$ cat src/rtl/spi_xfer_arb_pkg.sv
// Shared types and defaults for the SPI transfer arbiter.
// The optional stall timeout is enabled with SPI_XFER_ARB_STALL_TIMEOUT_EN.
package spi_xfer_arb_pkg;

    // Transaction phases: grant, CS setup, byte launch, byte in flight, CS hold.
    typedef enum logic [2:0] {
        IDLE,
        SETUP,
        START,
        BUSY,
        HOLD
    } state_t;

    localparam int DEF_NUM_REQ      = 4;
    localparam int DEF_CS_SETUP_CYC = 2;
    localparam int DEF_CS_HOLD_CYC  = 2;
    localparam int DEF_STALL_CYCLES = 255;

    // Width of a requester index; never narrower than one bit.
    function automatic int id_width(input int n);
        return (n > 1) ? $clog2(n) : 1;
    endfunction

endpackage

$ cat src/rtl/spi_rr_pick.sv
// Combinational round-robin picker: returns the first requesting index at or
// after ptr, wrapping around, plus a flag saying whether anything is requesting.
module spi_rr_pick
    import spi_xfer_arb_pkg::*;
#(
    parameter int NUM_REQ = DEF_NUM_REQ,
    localparam int IW     = id_width(NUM_REQ)
) (
    input  logic [NUM_REQ-1:0] req,
    input  logic [IW-1:0]      ptr,
    output logic [IW-1:0]      idx,
    output logic               any
);

    logic [IW-1:0] cand;

    // Scan offsets from farthest to nearest so the nearest requester wins.
    always_comb begin
        // NOTE: every combinational output gets a default first, so no path leaves it unassigned (no latch).
        idx  = '0;
        cand = '0;
        any  = |req;
        for (int i = NUM_REQ - 1; i >= 0; i--) begin
            cand = IW'((int'(ptr) + i) % NUM_REQ);
            if (req[cand]) begin
                idx = cand;
            end
        end
    end

endmodule

$ cat src/rtl/spi_xfer_arbiter.sv
// Shares one byte-wide SPI master between NUM_REQ requesters. Each granted
// transaction is a burst of bytes closed by the requester's last flag; grants
// rotate round-robin per transaction and each requester has its own chip select.
// Optional feature macro: SPI_XFER_ARB_STALL_TIMEOUT_EN (abort a transaction
// whose owner leaves START idle for STALL_CYCLES cycles).
module spi_xfer_arbiter
    import spi_xfer_arb_pkg::*;
#(
    parameter int NUM_REQ      = DEF_NUM_REQ,
    parameter int CS_SETUP_CYC = DEF_CS_SETUP_CYC,
    parameter int CS_HOLD_CYC  = DEF_CS_HOLD_CYC,
    parameter int STALL_CYCLES = DEF_STALL_CYCLES
) (
    input  logic                            clk_i,
    input  logic                            reset_i,
    input  logic [NUM_REQ-1:0]              req_valid_i,
    input  logic [NUM_REQ*8-1:0]            req_data_i,
    input  logic [NUM_REQ-1:0]              req_last_i,
    output logic [NUM_REQ-1:0]              req_ready_o,
    output logic                            rsp_valid_o,
    output logic [7:0]                      rsp_data_o,
    output logic [id_width(NUM_REQ)-1:0]    rsp_id_o,
    output logic                            rsp_last_o,
    output logic                            rsp_abort_o,
    output logic [7:0]                      spi_din_o,
    output logic                            spi_start_o,
    input  logic [7:0]                      spi_dout_i,
    input  logic                            spi_done_tick_i,
    input  logic                            spi_ready_i,
    output logic [NUM_REQ-1:0]              cs_n_o,
    output logic                            busy_o
);

    localparam int IW      = id_width(NUM_REQ);
    localparam int CNT_MAX = (CS_SETUP_CYC > CS_HOLD_CYC) ? CS_SETUP_CYC : CS_HOLD_CYC;
    localparam int CNT_W   = $clog2(CNT_MAX + 1);

    if (NUM_REQ < 2 || NUM_REQ > 8 || CS_SETUP_CYC < 1 || CS_HOLD_CYC < 1 || STALL_CYCLES < 1) begin : g_bad_params
        $error("spi_xfer_arbiter: parameter out of range");
    end

    state_t           state;
    logic [IW-1:0]    grant;
    logic [IW-1:0]    rr_ptr;
    logic [IW-1:0]    pick_idx;
    logic             pick_any;
    logic             last;
    logic [CNT_W-1:0] cnt;
    logic [7:0]       grant_data;
    logic             handshake;

`ifdef SPI_XFER_ARB_STALL_TIMEOUT_EN
    localparam int SW = $clog2(STALL_CYCLES + 1);
    logic [SW-1:0]    stall_cnt;
    logic             abort_q;
    assign rsp_abort_o = abort_q;
`else
    assign rsp_abort_o = 1'b0;
`endif

    spi_rr_pick #(
        .NUM_REQ (NUM_REQ)
    ) u_pick (
        .req (req_valid_i),
        .ptr (rr_ptr),
        .idx (pick_idx),
        .any (pick_any)
    );

    // Byte handshake with the granted requester; only it can ever see ready.
    always_comb begin
        grant_data         = req_data_i[8*grant +: 8];
        handshake          = (state == START) && spi_ready_i && req_valid_i[grant];
        req_ready_o        = '0;
        req_ready_o[grant] = handshake;
    end

    // Transaction FSM with all SPI, chip-select and response outputs registered.
    always_ff @(posedge clk_i) begin
        // NOTE: sequential state uses non-blocking assignments only, so every read sees the pre-edge value.
        if (reset_i) begin
            state       <= IDLE;
            grant       <= '0;
            rr_ptr      <= '0;
            last        <= 1'b0;
            cnt         <= '0;
            cs_n_o      <= '1;
            busy_o      <= 1'b0;
            spi_start_o <= 1'b0;
            spi_din_o   <= '0;
            rsp_valid_o <= 1'b0;
            rsp_data_o  <= '0;
            rsp_id_o    <= '0;
            rsp_last_o  <= 1'b0;
`ifdef SPI_XFER_ARB_STALL_TIMEOUT_EN
            stall_cnt   <= '0;
            abort_q     <= 1'b0;
`endif
        end else begin
            spi_start_o <= 1'b0;
            rsp_valid_o <= 1'b0;
`ifdef SPI_XFER_ARB_STALL_TIMEOUT_EN
            abort_q     <= 1'b0;
`endif
            case (state)
                IDLE: begin
                    if (pick_any) begin
                        grant            <= pick_idx;
                        cs_n_o           <= '1;
                        cs_n_o[pick_idx] <= 1'b0;
                        busy_o           <= 1'b1;
                        cnt              <= '0;
`ifdef SPI_XFER_ARB_STALL_TIMEOUT_EN
                        stall_cnt        <= '0;
`endif
                        state            <= SETUP;
                    end
                end

                SETUP: begin
                    if (cnt == CNT_W'(CS_SETUP_CYC - 1)) begin
                        cnt   <= '0;
                        state <= START;
                    end else begin
                        cnt <= cnt + 1'b1;
                    end
                end

                START: begin
                    if (handshake) begin
                        spi_din_o   <= grant_data;
                        spi_start_o <= 1'b1;
                        last        <= req_last_i[grant];
`ifdef SPI_XFER_ARB_STALL_TIMEOUT_EN
                        stall_cnt   <= '0;
`endif
                        state       <= BUSY;
                    end
`ifdef SPI_XFER_ARB_STALL_TIMEOUT_EN
                    else if (!req_valid_i[grant]) begin
                        if (stall_cnt == SW'(STALL_CYCLES - 1)) begin
                            abort_q   <= 1'b1;
                            rsp_id_o  <= grant;
                            stall_cnt <= '0;
                            cnt       <= '0;
                            state     <= HOLD;
                        end else begin
                            stall_cnt <= stall_cnt + 1'b1;
                        end
                    end
`endif
                end

                BUSY: begin
                    if (spi_done_tick_i) begin
                        rsp_valid_o <= 1'b1;
                        rsp_data_o  <= spi_dout_i;
                        rsp_id_o    <= grant;
                        rsp_last_o  <= last;
                        if (last) begin
                            cnt   <= '0;
                            state <= HOLD;
                        end else begin
                            state <= START;
                        end
                    end
                end

                HOLD: begin
                    if (cnt == CNT_W'(CS_HOLD_CYC - 1)) begin
                        cs_n_o <= '1;
                        busy_o <= 1'b0;
                        rr_ptr <= (grant == IW'(NUM_REQ - 1)) ? '0 : grant + 1'b1;
                        state  <= IDLE;
                    end else begin
                        cnt <= cnt + 1'b1;
                    end
                end

                default: state <= IDLE;
            endcase
        end
    end

endmodule

$ cat config.mk
export PLATFORM = ihp-sg13g2
export DESIGN_NAME = spi_xfer_arbiter
export DESIGN_NICKNAME = d
export VERILOG_FILES = /design/src/rtl/spi_xfer_arb_pkg.sv /design/src/rtl/spi_rr_pick.sv /design/src/rtl/spi_xfer_arbiter.sv
export SDC_FILE = /design/constraint.sdc
export NUM_CORES = 1
export LEC_CHECK = 0
export BUFFER_PORTS_ARGS = -buffer_cell sg13g2_buf_2
export CAP_MARGIN = 20
export CORE_ASPECT_RATIO = 1.75
export CORE_MARGIN = 25
export CORE_UTILIZATION = 43
export CTS_BUF_LIST = sg13g2_buf_8
export DETAILED_ROUTE_END_ITERATION = 8
export GPL_TIMING_DRIVEN = 0
export PLACE_DENSITY_LB_ADDON = 0.1
export SYNTH_ARGS = -nofsm -noshare
export SYNTH_HDL_FRONTEND = slang
export SYNTH_SLANG_ARGS = --single-unit
export TNS_END_PERCENT = 5
$ cat constraint.sdc
create_clock -name clk_i -period 2.55 [get_ports clk_i]
set_clock_uncertainty 0.2 [all_clocks]
set_input_delay 0.3825 -clock clk_i [delete_from_list [all_inputs] [get_ports clk_i]]
set_output_delay 0.3825 -clock clk_i [all_outputs]
set_load 0.005 [all_outputs]
$ cat ihp-sg13g2_excerpts/config.mk
# Excerpt of ihp-sg13g2/config.mk
# The design's config.mk overrides what is set with ?=.
export DONT_USE_CELLS += \
sg13g2_lgcp_1 \
sg13g2_sighold \
sg13g2_slgcp_1 \
sg13g2_dfrbp_2
export IO_PLACER_V ?= Metal2
export IO_PLACER_H ?= Metal3
export MIN_ROUTING_LAYER    ?= Metal2
export MAX_ROUTING_LAYER    ?= Metal5
$ cat ihp-sg13g2_excerpts/tech.lef
# Excerpt of ihp-sg13g2/lef/sg13g2_tech.lef
LAYER Metal1
  TYPE ROUTING ;
  DIRECTION HORIZONTAL ;
  PITCH 0.42 ;
  WIDTH 0.16 ;
END Metal1
LAYER Metal2
  TYPE ROUTING ;
  DIRECTION VERTICAL ;
  PITCH 0.48 ;
  WIDTH 0.20 ;
END Metal2
LAYER Metal3
  TYPE ROUTING ;
  DIRECTION HORIZONTAL ;
  PITCH 0.42 ;
  WIDTH 0.20 ;
END Metal3
LAYER Metal4
  TYPE ROUTING ;
  DIRECTION VERTICAL ;
  PITCH 0.48 ;
  WIDTH 0.20 ;
END Metal4
LAYER Metal5
  TYPE ROUTING ;
  DIRECTION HORIZONTAL ;
  PITCH 0.42 ;
  WIDTH 0.20 ;
END Metal5
# Excerpt of ihp-sg13g2/lef/sg13g2_stdcell.lef
SITE CoreSite
  CLASS CORE ;
  SIZE 0.48 BY 3.78 ;
END CoreSite
$ cat ihp-sg13g2_excerpts/setRC.tcl
# Excerpt of ihp-sg13g2/setRC.tcl
# kohm/um and pF/um, for estimates until the routed wires are extracted.
set_layer_rc -layer Metal2 -resistance 2.53519E-03 -capacitance 1.69121E-04
set_layer_rc -layer Metal3 -resistance 1.54329E-03 -capacitance 1.82832E-04
set_layer_rc -layer Metal4 -resistance 6.31424E-04 -capacitance 1.66454E-04
set_layer_rc -layer Metal5 -resistance 6.84051E-04 -capacitance 8.57431E-05
set_wire_rc -signal -resistance 2.07259E-03 -capacitance 1.73072E-04
set_wire_rc -clock -resistance 2.48603E-03 -capacitance 1.44812E-04
$ cat ihp-sg13g2_excerpts/cells.lib
/* Excerpt of the cell library that the flow read, with its values unchanged. It holds, for a
   selection of cell families, the type with the most total area after synthesis (run 1). Some cells
   of the worst setup path after layout (run 1) are included. Some of that path's arcs have their
   delay table, with only the index points near the path's slews and loads. The other tables are
   samples, cut to their first index points. Everything else is left out. */
/* ihp-sg13g2/lib/sg13g2_stdcell_typ_1p20V_25C.lib */
library (sg13g2_stdcell_typ_1p20V_25C) {
  delay_model : table_lookup;
  capacitive_load_unit (1,pf);
  leakage_power_unit : "1pW";
  time_unit : "1ns";
  voltage_unit : "1V";
  nom_temperature : 25;
  nom_voltage : 1.2;
  operating_conditions (sg13g2_stdcell_typ_1p20V_25C) {
    process : 1;
    temperature : 25;
    voltage : 1.2;
  }
  lu_table_template (TIMING_DELAY_7x7ds1) {
    variable_1 : input_net_transition;
    variable_2 : total_output_net_capacitance;
  }
  power_lut_template (passive_POWER_7x1ds1) {
    variable_1 : input_transition_time;
  }
  cell (sg13g2_buf_1) {
    area : 7.2576;
    pin (X) {
      direction : "output";
      function : "A";
      max_capacitance : 0.3;
      timing () {
        related_pin : "A";
        timing_sense : positive_unate;
        timing_type : combinational;
        cell_fall (TIMING_DELAY_7x7ds1) {
          index_1 ("0.0186, 0.0966");
          index_2 ("0.039, 0.0648, 0.108");
          values ( \
            "0.142774, 0.200168, 0.296146", \
            "0.177085, 0.234525, 0.330515" \
          );
        }
      }
    }
    pin (A) {
      direction : "input";
      capacitance : 0.00226339;
      rise_capacitance : 0.00229273;
      fall_capacitance : 0.00223405;
    }
  }
  cell (sg13g2_buf_2) {
    area : 9.072;
    pin (X) {
      direction : "output";
      function : "A";
      max_capacitance : 0.6;
      timing () {
        related_pin : "A";
        timing_sense : positive_unate;
        timing_type : combinational;
        cell_rise (TIMING_DELAY_7x7ds1) {
          index_1 ("0.0966, 0.174");
          index_2 ("0.001, 0.0468");
          values ( \
            "0.0935084, 0.164723", \
            "0.117733, 0.190429" \
          );
        }
      }
    }
    pin (A) {
      direction : "input";
      capacitance : 0.00261926;
      rise_capacitance : 0.002663;
      fall_capacitance : 0.00257552;
    }
  }
  cell (sg13g2_dfrbpq_1) {
    area : 48.9888;
    cell_leakage_power : 510.516;
    pin (Q) {
      direction : "output";
      function : "IQ";
      max_capacitance : 0.3;
      timing () {
        related_pin : "CLK";
        timing_sense : non_unate;
        timing_type : rising_edge;
        cell_rise (TIMING_DELAY_7x7ds1) {
          index_1 ("0.0186, 0.0966");
          index_2 ("0.001, 0.0234, 0.039");
          values ( \
            "0.156312, 0.221556, 0.264872", \
            "0.193883, 0.259702, 0.303134" \
          );
        }
      }
    }
    pin (CLK) {
      direction : "input";
      capacitance : 0.00276968;
      rise_capacitance : 0.00296935;
      fall_capacitance : 0.00253673;
      internal_power () {
        rise_power (passive_POWER_7x1ds1) {
          index_1 ("0.0186, 0.0966");
          values ( \
            "0.0110468, 0.0106605" \
          );
        }
      }
    }
    pin (D) {
      direction : "input";
      capacitance : 0.00141962;
      rise_capacitance : 0.00140953;
      fall_capacitance : 0.00142972;
    }
    pin (RESET_B) {
      direction : "input";
      capacitance : 0.00508666;
      rise_capacitance : 0.00509659;
      fall_capacitance : 0.00507838;
    }
    ff (IQ,IQN) {
      clear : "RESET_B'";
      clocked_on : "CLK";
      next_state : "D";
    }
  }
  cell (sg13g2_inv_1) {
    area : 5.4432;
    pin (Y) {
      direction : "output";
      function : "!(A)";
      max_capacitance : 0.3;
      timing () {
        related_pin : "A";
        timing_sense : negative_unate;
        timing_type : combinational;
        cell_fall (TIMING_DELAY_7x7ds1) {
          index_1 ("0.0186, 0.0966, 0.174");
          index_2 ("0.001, 0.0234, 0.039");
          values ( \
            "0.0198838, 0.0721482, 0.106608", \
            "0.0396842, 0.11785, 0.155482", \
            "0.0504068, 0.151895, 0.196172" \
          );
        }
      }
    }
    pin (A) {
      direction : "input";
      capacitance : 0.00286745;
      rise_capacitance : 0.0029192;
      fall_capacitance : 0.00281571;
    }
  }
  cell (sg13g2_mux4_1) {
    area : 38.1024;
    cell_leakage_power : 464.975;
    pin (X) {
      direction : "output";
      function : "(A0*(!S0*!S1))+(A1*(S0*!S1))+(A2*(!S0*S1))+(A3*(S0*S1))";
      max_capacitance : 0.3;
    }
    pin (A0) {
      direction : "input";
      capacitance : 0.0027824;
      rise_capacitance : 0.00282588;
      fall_capacitance : 0.00273892;
    }
    pin (A1) {
      direction : "input";
      capacitance : 0.00275974;
      rise_capacitance : 0.00280055;
      fall_capacitance : 0.00271894;
    }
    pin (A2) {
      direction : "input";
      capacitance : 0.00278105;
      rise_capacitance : 0.0028228;
      fall_capacitance : 0.0027393;
    }
    pin (A3) {
      direction : "input";
      capacitance : 0.00284281;
      rise_capacitance : 0.00288339;
      fall_capacitance : 0.00280222;
    }
    pin (S0) {
      direction : "input";
      capacitance : 0.00824878;
      rise_capacitance : 0.00983066;
      fall_capacitance : 0.0066669;
    }
    pin (S1) {
      direction : "input";
      capacitance : 0.00501805;
      rise_capacitance : 0.0050733;
      fall_capacitance : 0.0049628;
    }
  }
  cell (sg13g2_nand2_1) {
    area : 7.2576;
    cell_leakage_power : 81.2456;
    pin (Y) {
      direction : "output";
      function : "!(A*B)";
      max_capacitance : 0.3;
    }
    pin (A) {
      direction : "input";
      capacitance : 0.00288593;
      rise_capacitance : 0.00292764;
      fall_capacitance : 0.00284422;
    }
    pin (B) {
      direction : "input";
      capacitance : 0.00297812;
      rise_capacitance : 0.00309603;
      fall_capacitance : 0.0028602;
    }
  }
  cell (sg13g2_nand2b_2) {
    area : 14.5152;
    pin (Y) {
      direction : "output";
      function : "!(!A_N*B)";
      max_capacitance : 0.6;
      timing () {
        related_pin : "B";
        timing_sense : negative_unate;
        timing_type : combinational;
        cell_fall (TIMING_DELAY_7x7ds1) {
          index_1 ("0.0966, 0.174, 0.3294");
          index_2 ("0.001, 0.0468");
          values ( \
            "0.0485484, 0.170376", \
            "0.0602434, 0.206255", \
            "0.0761152, 0.262702" \
          );
        }
      }
    }
    pin (A_N) {
      direction : "input";
      capacitance : 0.00219968;
      rise_capacitance : 0.00223209;
      fall_capacitance : 0.00216728;
    }
    pin (B) {
      direction : "input";
      capacitance : 0.00561566;
      rise_capacitance : 0.00570838;
      fall_capacitance : 0.00552294;
    }
  }
  cell (sg13g2_nor3_1) {
    area : 9.072;
    pin (Y) {
      direction : "output";
      function : "!(A+B+C)";
      max_capacitance : 0.3;
      timing () {
        related_pin : "C";
        timing_sense : negative_unate;
        timing_type : combinational;
        cell_rise (TIMING_DELAY_7x7ds1) {
          index_1 ("0.0966, 0.174");
          index_2 ("0.001, 0.0234");
          values ( \
            "0.079928, 0.28532", \
            "0.0963977, 0.315647" \
          );
        }
      }
    }
    pin (A) {
      direction : "input";
      capacitance : 0.00301098;
      rise_capacitance : 0.00297013;
      fall_capacitance : 0.00305182;
    }
    pin (B) {
      direction : "input";
      capacitance : 0.00302226;
      rise_capacitance : 0.00301265;
      fall_capacitance : 0.00303188;
    }
    pin (C) {
      direction : "input";
      capacitance : 0.00289876;
      rise_capacitance : 0.00297618;
      fall_capacitance : 0.00282134;
    }
  }
}
# After elaboration in Yosys (flattened, before gate mapping)
# Cells that the tools add are included.
# totals
regBits	36
inputBits	52
output_inout_bits	31
word_cells	103
# classes
n_addsub	5
magnitude_cmp	8
n_eq_ne	13
n_shift	1
mux	42
bitwise_logic	4
reduce_logical	17
# op_table
cell	count
32-bit by 6-bit variable part select with 8-bit output	1
2-bit 2-to-1 mux	10
2-bit by 3-bit < comparator with 1-bit output, second input constant	6
3-bit 2-to-1 mux	6
3-bit case mux with 5 select lines	1
2-bit != test, second input constant	7
1-bit binary-select mux with 2-bit select	6
1-bit 2-to-1 mux	12
5-bit AND reduction	2
4-bit 2-to-1 mux	2
2-bit case mux with 4 select lines	1
4-bit case mux with 2 select lines	1
2-bit AND reduction	4
2-bit by 1-bit adder with 2-bit output, second input constant	3
3-bit by 2-bit equality test with 1-bit output, second input constant	2
2-bit adder, second input constant	2
4-bit bitwise AND	1
1-bit demux with 2-bit select	2
2-bit by 1-bit >= comparator with 1-bit output, second input constant	2
1-bit logical AND	4
4-bit inverter	1
4-bit nonzero test	1
2-bit OR reduction	2
4-bit OR reduction	1
9 further kinds	10

# Longest topological paths before layout
# Gate-level depths: netlist (run 1).
# depth
ltp_word	14
depth_mapped	7
ltp_nobuf	5

# Cells and area by module
# A second synthesis (run 1) with hierarchy kept.
# unflattened
cells_unflattened	221
area_unflattened_um2	3746.7
# by_module_without_submodules
module	instances	cells_per_inst	area_each_um2	seq_area_each_um2
spi_xfer_arbiter	1	208	3614.2	1763.6
spi_rr_pick	1	13	132.5	0.0

# Worst setup path before layout (run 1)
# OpenSTA, ideal clock, no wires.
# synth_timing
path_type	input to output
startpoint	in req_valid_i[1]
endpoint	out req_ready_o[0]
arrival_ps	947
t_required_ps	1967
slack_ps	1020
cell_stages	5
n_path_buf	1
cell_sequence	mux2_1 > a22oi_1 > nand2b_2 > buf_8 > nor3_1
# synth_between
elab_chain_cells	4
# synth_rtl
element	line	source
start, declared	spi_xfer_arbiter.sv:16	input logic [NUM_REQ-1:0] req_valid_i,
1-bit binary-select mux with 2-bit select	spi_xfer_arbiter.sv:73	handshake = (state == START) && spi_ready_i && req_valid_i[grant];
1-bit 2-to-1 mux (implied by the code)	spi_xfer_arbiter.sv:73	
1-bit logical AND	spi_xfer_arbiter.sv:73	
4-bit bitwise AND (no line)	--	
end, declared	spi_xfer_arbiter.sv:19	output logic [NUM_REQ-1:0] req_ready_o,
# No other way between the ends. The select of a mux whose other input is x is not followed.

# Final worst setup path (run 1)
# layout_timing
startpoint	reg state[1]
endpoint	out req_ready_o[3]
# layout_between
elab_chain_cells	4
# layout_rtl
element	line	source
start, declared	spi_xfer_arbiter.sv:42	state_t state;
start signal, assigned	spi_xfer_arbiter.sv:82	state <= IDLE;
start signal, assigned	spi_xfer_arbiter.sv:116	state <= SETUP;
start signal, assigned	spi_xfer_arbiter.sv:123	state <= START;
3-bit by 2-bit equality test with 1-bit output	spi_xfer_arbiter.sv:73	
1-bit logical AND (2 in series)	spi_xfer_arbiter.sv:73	
4-bit bitwise AND (no line)	--	
# No other way between the ends.

# The excerpt's cells in the synthesized netlist (run 1)
# synth_cells_by_type
cell	count	total_area_um2
dfrbpq_1	36	1763.6
mux4_1	9	342.9
nand2_1	39	283.0
nor3_1	9	81.6
buf_1	9	65.3
inv_1	12	65.3
nand2b_2	1	14.5
buf_2	1	9.1
other types (23)	102	1081.0
total	218	3706.5

# Worst setup path after layout (run 1), arc by arc
# Loads are pin plus wire capacitance. Wire resistance can move a delay away from a plain table lookup.
# layout_launch
path_type	register to output
launch_clock_arrival_ns	0.1693
# layout_arcs
cell	pins	edges	wire_delay_in_ns	input_transition_ns	fanout	load_pF	arc_delay_ns	out_arrival_ns
dfrbpq_1	CLK -> Q	rise -> rise	0.0000	0.0272	6	0.0239	0.2269	0.3962
inv_1	A -> Y	rise -> fall	0.0004	0.1030	4	0.0195	0.1066	0.5031
nor3_1	B -> Y	fall -> rise	0.0003	0.0851	4	0.0206	0.2696	0.7730
nand2b_2	B -> Y	rise -> fall	0.0003	0.2854	5	0.0305	0.1840	0.9572
buf_8	A -> X	fall -> fall	0.0003	0.1506	3	0.0155	0.1228	1.0803
buf_1	A -> X	fall -> fall	0.0001	0.0266	8	0.0544	0.1799	1.2602
nor3_1	C -> Y	fall -> rise	0.0012	0.1722	1	0.0048	0.1328	1.3942
buf_2	A -> X	rise -> rise	0.0000	0.1181	1	0.0095	0.1135	1.5076
# layout_capture
arrival_ns	1.5078
t_required_ns	1.9675
slack_ns	0.4597

==> results of run 1 <==
## how the worst max path moves through the flow
| stage | end | slack, ps | cells past startpoint |
|---|---|---|---|
| 4_1_cts | req_ready_o[2] | 430 | 7 |
| 2_1_floorplan | req_ready_o[0] | 1020 | 5 |
| 3_3_place_gp | req_ready_o[1] | 720 | 7 |
| 6_report | req_ready_o[3] | 460 | 7 |
| 5_1_grt | req_ready_o[1] | 270 | 7 |
| 3_5_place_dp | req_ready_o[2] | 510 | 8 |
## metrics by stage
stage | worst slack, ps | cells
6_report | 460 | 357
3_5_place_dp | 514 | 344
3_3_place_gp | 725 | 333
5_1_grt | 267 | 357
4_1_cts | 428 | 357
2_1_floorplan | 1020 | 253
## routing by layer
| metal | vias up | global-route usage (%) | wire length, um |
|---|---|---|---|
| Metal1 | 1031 | - | - |
| Metal2 | 829 | 17.8 | 5470 |
| Metal3 | 29 | 8.15 | 3500 |
| Metal4 | 0 | 0 | 127 |
| Metal5 | - | 0 | 0 |
## registers in the layout (all words and copies together) (netlist names)
signal       count
rsp_data_o       8
spi_din_o        8
cs_n_o           4
state            3
cnt              2
grant            2
rr_ptr           2
rsp_id_o         2
busy_o           1
last             1
rsp_last_o       1
rsp_valid_o      1
spi_start_o      1
## cell usage after synthesis
library cell	n
nor4_2	1
and2_1	4
buf_2	1
a221oi_1	3
a21oi_2	5
buf_4	1
nand3_1	3
inv_1	12
nand2b_1	3
and3_1	1
tielo	1
a21o_1	1
mux4_1	9
or2_1	2
buf_1	9
a22oi_1	9
buf_8	1
nor2b_2	1
nor2b_1	6
nor3_1	9
mux2_1	4
tiehi	1
nand2_2	5
buf_16	1
nand2_1	39
dfrbpq_1	36
nor2_1	17
o21ai_1	4
xnor2_1	1
a21oi_1	27
nand2b_2	1
## cell families (layout without fill, tap and decap cells)
family,count (synthesis),in the layout,share of synthesized area (%)
compound gates,49,49,13.7
xor+xnor,1,1,0.392
buf+inv,25,129,6.02
flops,36,36,47.6
mux,13,13,11.2
other cells,2,37,0.392
simple gates,92,92,20.7
## cells in the final DEF, fill, tap and decap left out, drive strengths merged
| cell type | instances |
|---|---|
| a21oi | 32 |
| nor4 | 1 |
| o21ai | 4 |
| mux4 | 9 |
| nand3 | 3 |
| mux2 | 4 |
| inv | 16 |
| and3 | 1 |
| nor2b | 7 |
| nor3 | 9 |
| nor2 | 17 |
| nand2b | 4 |
| buf | 113 |
| and2 | 4 |
| dfrbpq | 36 |
| tielo | 1 |
| or2 | 2 |
| a22oi | 9 |
| a21o | 1 |
| a221oi | 3 |
| nand2 | 44 |
| tiehi | 36 |
| xnor2 | 1 |
## tightest hold or removal path, stage by stage (launching register included)
cell and delay [ps]:
dfrbpq_1 170, nand2_1 30, a21oi_1 50
## where the power goes
group	switching [mW]	internal, mW
Sequential	0.0222	0.830
Combinational	0.172	0.165
Clock	0.161	0.263
Total	0.355	1.26
## area by class of cell
cell class              instances  area [um2]
inverters                      12        65.3
multi-input cells             155        1710
repair buffers                 91         806
clock buffers                   9         212
flip-flops and latches         36        1760
plain buffers                  13         158
fillers                       497        3420
clock inverters                 4        21.8
tie cells                      37         269
==> reports/metrics.csv, run 1 <==
metric,value,unit
coreArea,8420,um2
cts_max_path_buffers,2,
num_antenna_cells,0,
clock_sinks,36,
ys_warn_count,1,
rrSetupSlack,930,ps
cp_max_fo,8,
fin_util,59.4,%
detailed_place_hpwl,7690,um
hold_start,rsp_id_o[0],
r2r_end,spi_din_o[1],
cts_buffers,9,
synth.distinct_cells,31,
path_clk_slew,30,ps
vias,1889,
arrival,1510,ps
crit_path_start_kind,flop,
rows,32,
drtIter0Drc,127,
cts_setup_buffers,0,
dieArea,20800,um2
critical_path_buf_inv_count,4,
slew_headroom,85.4,%
path_cells,inv_1 -> nor3_1 -> nand2b_2 -> buf_8 -> buf_1 -> nor3_1 -> buf_2,
fin_area,5000,um2
holdPathStages,2,
clk_latency,170,ps
status,finished clean,
ys_ff_latch,36,
place_congestion,0.535,
cts_resized,0,
cp_top_family,simple AND/OR/NAND/NOR gates,
area_delta_synth_final,34.9,%
yosys.area.top_type_share,47.6,%
track_usage,6.25,%
rsz0062_at_grt,no,
post-route-period-util,82.0,%
power_density,323,nW/um2
synth_cells,218,
nNetsFinal,407,
avgViaCountPerCell,5.29,
die_y,173,um
maxCapViolations,0,
start_util,44.0,%
cts_root_buf,buf_8,
grt_overflow_total,0,
power.total,1.61,mW
ant_nets,0,
cts_tree,done,
tns,0,ps
cp-startpoint,state[1],
hold_violations,0,
min_to,rsp_id_o[0],
cpMaxStageDelayCell,nor3_1,
antenna_found_initial,0,
synth_area,3710,um2
synth_sequential_area_ratio,47.6,%
reg2regPathDepth,8,
syn_avg_cell_area,17.0,um2
slew_violations,0,
max_freq,0.478,GHz
r2r-start,grant[1],
wl_per_cell,25.5,um
yosysTopAreaCell,dfrbpq_1,
setup_viol,0,
cp_data_required_time,1970,ps
grt_max_degree,9,
place_area,4770,um2
cp_common_cell,nor3_1,
grt_pass1_wl,13600,um
drive_above_1_share,29.7,%
final.min_clock_period,2090,ps
irDropWorstVdd,3.28,mV
taps,0,
holdBufCountCts,0,
drt_wl_total,9100,um
die_x,120,um
worst_pin_slew,366,ps
hold_ws,92.8,ps
p_leak,234,nW
worstSetupEndpointType,primary output,
synth_area_leaders,"dfrbpq_1, mux4_1, nand2_1, a21oi_1, nor2_1",
io_pins,83,
drv_fanout,0,
cts.htree.levels,3,
first_global_vias,1877,
holdCritPathClass,flop to flop,
cp_slowest_stage_delay,270,ps
critPathKind,flop to primary output,
port_buffers,80,
first_pass_iters,4,
drc,0,
Power figures use the tool's default switching activity.
==> run 2: changes to the inputs <==
==> constraint.sdc (replaced) <==
create_clock -name clk_i -period 1.9 [get_ports clk_i]
set_clock_uncertainty 0.2 [all_clocks]
set_input_delay 0.285 -clock clk_i [delete_from_list [all_inputs] [get_ports clk_i]]
set_output_delay 0.285 -clock clk_i [all_outputs]
set_load 0.005 [all_outputs]
==> run 2 against run 1 <==
Compared with the run above: via count is 0.69% lower; register-to-register slack worse by 500 ps; highest routed layer unchanged; hold slack worse by 5.0 ps; largest power group unchanged; worst setup slack worse by 290 ps; global-route usage hardly changed; critical endpoint unchanged; largest cell class unchanged; routed wire length hardly changed; first-iteration DRC count is 8.7% lower; count of clock-buffer cells in the layout stayed put; flip-flop and latch count stayed put; sequential share of layout area is 0.17 points lower; core utilization is 0.28 points higher.
==> reports/metrics.csv, run 2 (synthesis gave the netlist of run 1 again) <==
metric,value,unit,change
r2r_end,rsp_data_o[7],,
vias,1876,,-0.69%
use_metal2,17.8,%,+0.044 points
first_global_vias,1879,,+0.11%
irDropWorstVdd,4.44,mV,+35%
slew_violations,0,,unchanged
cpMaxStageDelayCell,dfrbpq_1,,
cts_buffers,9,,unchanged
place_congestion,0.535,,unchanged
nNetsFinal,409,,+0.49%
avgViaCountPerCell,5.23,,-1.2%
holdBufCountCts,0,,unchanged
reg2regPathDepth,8,,unchanged
ant_nets,0,,unchanged
worstSetupEndpointType,primary output,,
min_to,rsp_data_o[0],,
crit_path_start_kind,flop,,
clock_sinks,36,,unchanged
final_common_cell,buf_2,,
detailed_place_hpwl,7690,um,unchanged
start_util,44.0,%,unchanged
antenna_found_initial,0,,unchanged
cts.htree.levels,3,,unchanged
num_antenna_cells,0,,unchanged
area_delta_synth_final,35.5,%,
coreArea,8420,um2,unchanged
swShare,22.1,%,+0.088 points
drive_above_1_share,30.1,%,+0.39 points
power.clock.fraction,26.2,%,about the same
path_cells,buf_16 -> mux2_1 -> a22oi_1 -> nand2b_2 -> buf_8 -> buf_2 -> nor3_1 -> buf_2,,
io_pins,83,,unchanged
slew_headroom,85.4,%,about the same
top_usage_layer,Metal2,,
cts_tree,done,,
hold_violations,0,,unchanged
num-fill-cells,495,,-0.40%
final.min_clock_period,1730,ps,
use_metal3,8.15,%,unchanged
setup_viol,0,,unchanged
p_int,1.69,mW,+34%
power_density,432,nW/um2,+34%
fin_area,5020,um2,+0.47%
path_clk_slew,30,ps,about the same
die_x,120,um,unchanged
route.metal4.wl,84,um,-34%
mostFrequentLayoutCells,"buf_2, nand2_1, dfrbpq_1, tiehi, a21oi_1",,
drtIter0Drc,116,,-8.7%
die_y,173,um,unchanged
track_usage,6.26,%,+0.0098 points
reg_top3,"rsp_data_o: 8 flops, spi_din_o: 8 flops, cs_n_o: 4 flops",,
rows,32,,unchanged
place_area,4770,um2,unchanged
cts_max_path_buffers,2,,unchanged
power_frac_comb,21.1,%,+0.2 points
tns,0,ps,unchanged
drv_fanout,0,,unchanged
status,finished clean,,
grtUsagemetal4,0,%,unchanged
holdCritPathClass,input pin to flop,,
power_frac_seq,52.7,%,about the same
grt_overflow_total,0,,unchanged
maxCapViolations,0,,unchanged
route.metal3.wl,3490,um,-0.17%
r2r-start,state[2],,
arrival,1240,ps,-270 ps
rrSetupSlack,430,ps,-500 ps
cp_max_fo,8,,unchanged
rsz0062_at_grt,no,,
hold_start,spi_dout_i[0],,
holdPathStages,3,,+1
metal2Wirelength,5520,um,+0.90%
drt_wl_total,9100,um,about the same
p_leak,233,nW,-0.53%
grt_max_degree,9,,unchanged
drc,0,,unchanged
cts_root_buf,buf_8,,
clk_latency,170,ps,about the same
cp_slowest_stage_delay,200,ps,-70 ps
cp_common_cell,buf_2,,
first_pass_iters,4,,unchanged
taps,0,,unchanged
post-route-period-util,91.0,%,
wl_per_cell,25.3,um,-0.55%
cp_data_required_time,1410,ps,-560 ps
grt_pass1_wl,13600,um,+0.16%
worst_pin_slew,366,ps,-0.0737 ps
critPathKind,flop to primary output,,
max_freq,0.578,GHz,
port_buffers,80,,unchanged
p_sw,0.479,mW,+35%
dieArea,20800,um2,unchanged
run 2: cell count changes in the layout (fill, tap and decap cells not counted), sizes merged:
cell  before  now
buf      113  115
run 2: final cells by class:
type | instances | area, um2 | area share [%]
Inverter | 12 | 65.3 | 1.30
Multi-Input combinational cell | 155 | 1710 | 34.1
Clock inverter | 4 | 21.8 | 0.433
Tie cell | 37 | 269 | 5.34
Buffer | 13 | 158 | 3.14
Clock buffer | 9 | 212 | 4.23
Timing Repair Buffer | 93 | 822 | 16.4
Sequential cell | 36 | 1760 | 35.1
run 2: what timing repair did:
action	in CTS	in global routing
endpoints found under the hold margin	0	0
gates cloned	0	0
setup buffers	0	2
endpoints found under the setup margin	4	4
pin swaps	0	1
gates resized for setup	2	0
run 2: worst max-delay path by stage:
stage | from | to | slack (ps) | depth (start not counted)
final | grant[1] | req_ready_o[3] | 170 | 8
after global placement | req_valid_i[1] | req_ready_o[1] | 270 | 7
after global routing | state[1] | req_ready_o[1] | 40 | 7
after CTS | grant[1] | req_ready_o[2] | 0.3 | 8
after floorplan | grant[1] | req_ready_o[0] | 530 | 6
after detailed placement | req_valid_i[1] | req_ready_o[2] | 60 | 8
run 2: per-layer routing:
layer	part of all wire, %	vias up
Metal1	-	1035
Metal2	61	815
Metal3	38	26
Metal4	0.92	0
Metal5	0	-
run 2: power groups by stage:
stage	logic (mW)	registers [mW]	clock network (mW)
floorplan	0.298	1.15	0
global placement	0.430	1.16	0
detailed placement	0.453	1.15	0
CTS	0.458	1.15	0.584
global route	0.511	1.15	0.618
finish	0.458	1.14	0.570
run 2: stage by stage:
stage | std cells | power (mW) | setup slack (ps) | hold WS (ps) | utilization, %
4_1_cts | 357 | 2.19 | 0.339 | 80.6 | 59.5
3_5_place_dp | 344 | 1.61 | 58.5 | 86.8 | 56.6
6_report | 359 | 2.17 | 170 | 87.9 | 59.7
2_1_floorplan | 253 | 1.45 | 528 | 62.6 | -
3_3_place_gp | 333 | 1.59 | 270 | 77.9 | 55.7
5_1_grt | 359 | 2.28 | 42.3 | 75.9 | 59.7
run 2: critical path, delay by kind of cell, from the launching register on:
kind,cells,cell delay [ps]
muxes,1,130
buffers and inverters,4,420
AOI/OAI and AO/OA,1,80
and+or+nand+nor,2,240
DFF,1,200
==> run 3: changes to the inputs <==
--- a/config.mk
+++ b/config.mk
@@ -9,9 +9,10 @@
 export CAP_MARGIN = 20
 export CORE_ASPECT_RATIO = 1.75
 export CORE_MARGIN = 25
-export CORE_UTILIZATION = 43
+export CORE_UTILIZATION = 47
 export CTS_BUF_LIST = sg13g2_buf_8
 export DETAILED_ROUTE_END_ITERATION = 8
+export GPL_ROUTABILITY_DRIVEN = 0
 export GPL_TIMING_DRIVEN = 0
 export PLACE_DENSITY_LB_ADDON = 0.1
 export SYNTH_ARGS = -nofsm -noshare
==> run 3 against run 2 <==
Compared with the run above: hold slack worse by 4.5 ps; sequential power about the same; maximum frequency is 1.6% lower; global-route usage is 0.46 points higher; critical path depth stayed put; routed wire length rose by 1.6%; largest power group unchanged; count of clock-buffer cells in the layout did not move; clock power about the same; total power about the same; non-clock buffer count is 1 higher.
==> reports/metrics.csv, run 3 (synthesis gave the netlist of run 1 again) <==
metric,value,unit,change
cp-endpoint,req_ready_o[0],,
rows,30,,-6.3%
critical_path_depth,8,,unchanged
nNetsFinal,410,,+0.24%
fin_util,67.0,%,+7.3 points
critical_path_buf_inv_count,4,,unchanged
drive_above_1_share,30.0,%,-0.084 points
drc,0,,unchanged
cp_max_fo,8,,unchanged
final_common_cell,buf_2,,
final.min_clock_period,1760,ps,+28.0 ps
cts.htree.levels,3,,unchanged
critPathKind,flop to primary output,,
dieArea,19600,um2,-5.6%
drt_wl_total,9240,um,+1.6%
seqCellArea,1760,um2,unchanged
cp_data_required_time,1410,ps,about the same
post-route-period-util,92.5,%,+1.5 points
multi_input_area,1710,um2,unchanged
antenna_found_initial,0,,unchanged
max_freq,0.569,GHz,-1.6%
cts_root_buf,buf_8,,
cts_max_path_buffers,2,,unchanged
first_pass_iters,4,,unchanged
r2r-start,state[2],,
route.metal4.wl,214,um,+150%
final_cells,360,,+0.28%
highest_layer,Metal4,,
avgViaCountPerCell,5.33,,+1.9%
reg_top3,"rsp_data_o: 8 flops, spi_din_o: 8 flops, cs_n_o: 4 flops",,
coreArea,7510,um2,-11%
route.metal3.wl,3630,um,+4.0%
slew_violations,0,,unchanged
hold_violations,0,,unchanged
reg2regPathDepth,8,,unchanged
slew_headroom,86.5,%,+1.1 points
first_global_vias,1939,,+3.2%
cts_buffers,9,,unchanged
setup_viol,0,,unchanged
clk_latency,170,ps,about the same
cp_top_family,buffers and inverters,,
rrSetupSlack,430,ps,about the same
path_cells,buf_16 -> mux2_1 -> a22oi_1 -> nand2b_2 -> buf_8 -> buf_2 -> nor3_1 -> buf_2,,
drtIter0Drc,134,,+16%
track_usage,6.72,%,+0.46 points
maxCapViolations,0,,unchanged
die_y,167,um,-3.1%
holdBufCountCts,0,,unchanged
die_x,117,um,-2.5%
tns,0,ps,unchanged
io_pins,83,,unchanged
cp-startpoint,grant[1],,
worst_pin_slew,339,ps,-26.8 ps
p_leak,180,nW,-23%
worstSetupEndpointType,primary output,,
taps,0,,unchanged
grt_overflow_total,0,,unchanged
port_buffers,80,,unchanged
cp_slowest_stage_delay,200,ps,about the same
cp_common_cell,buf_2,,
holdPathStages,3,,unchanged
place_area,4770,um2,unchanged
mostFrequentLayoutCells,"buf_2, nand2_1, dfrbpq_1, tiehi, a21oi_1",,
fin_area,5030,um2,+0.14%
grt_max_degree,9,,unchanged
grt_pass1_wl,13900,um,+2.6%
drv_fanout,0,,unchanged
power_density,432,nW/um2,about the same
path_clk_slew,30,ps,about the same
cpMaxStageDelayCell,dfrbpq_1,,
vias,1917,,+2.2%
status,finished clean,,
wl_per_cell,25.7,um,+1.3%
start_util,49.3,%,+5.3 points
num-fill-cells,404,,-18%
detailed_place_hpwl,7760,um,+0.88%
arrival,1270,ps,+30 ps
placed_cells,344,,unchanged
rsz0062_at_grt,no,,
cts_tree,done,,
ant_nets,0,,unchanged
crit_path_start_kind,flop,,
area_delta_synth_final,35.7,%,
holdCritPathClass,input pin to flop,,
num_antenna_cells,0,,unchanged
irDropWorstVdd,4.71,mV,+6.1%
r2r_end,rsp_id_o[1],,
metal2Wirelength,5400,um,-2.3%
clock_sinks,36,,unchanged
## run 3: area by class of cell
type                            instances  share of cell area [%]
Clock inverter                          4                   0.433
Inverter                               12                    1.30
Sequential cell                        36                    35.1
Multi-Input combinational cell        155                    34.0
Clock buffer                            9                    4.22
Tie cell                               37                    5.34
Buffer                                 13                    3.14
Timing Repair Buffer                   94                    16.5
## run 3: worst min-delay path: stages
cell     delay (ps)
buf_2            60
nand2_1          30
a21oi_1          50
## run 3: timing repair
| item | CTS | global route |
|---|---|---|
| pin swaps | 0 | 1 |
| endpoints found under the hold margin | 0 | 0 |
| setup endpoints to repair | 4 | 4 |
| gates resized for setup | 1 | 1 |
| setup buffers | 1 | 2 |
## run 3: how the worst min path moves through the flow
| stage | startpoint | endpoint |
|---|---|---|
| 3_5_place_dp | cs_n_o[1] | cs_n_o[1] |
| 3_3_place_gp | cnt[1] | cnt[1] |
| 5_1_grt | spi_dout_i[1] | rsp_data_o[1] |
| 2_1_floorplan | cnt[1] | cnt[1] |
| 6_report | spi_dout_i[1] | rsp_data_o[1] |
| 4_1_cts | spi_dout_i[1] | rsp_data_o[1] |
## run 3: metal layers
| layer | up-vias | global-route usage, % |
|---|---|---|
| Metal2 | 843 | 18.8 |
| Metal1 | 1031 | - |
| Metal5 | - | 0 |
| Metal4 | 0 | 0.0711 |
| Metal3 | 43 | 9.19 |
## run 3: power breakdown
group	total, mW	switching [mW]	internal [mW]
Clock	0.570	0.217	0.354
Combinational	0.459	0.233	0.226
Sequential	1.14	0.0305	1.11
Total	2.17	0.480	1.69
## run 3: metrics by stage
step                setup WS, ps  hold slack, ps  total power [mW]
detailed placement          75.3            81.9              1.60
global placement             275            78.4              1.59
global route                31.0            84.3              2.26
floorplan                    528            62.6              1.45
CTS                         53.7            79.3              2.18
finish                       142            83.3              2.17
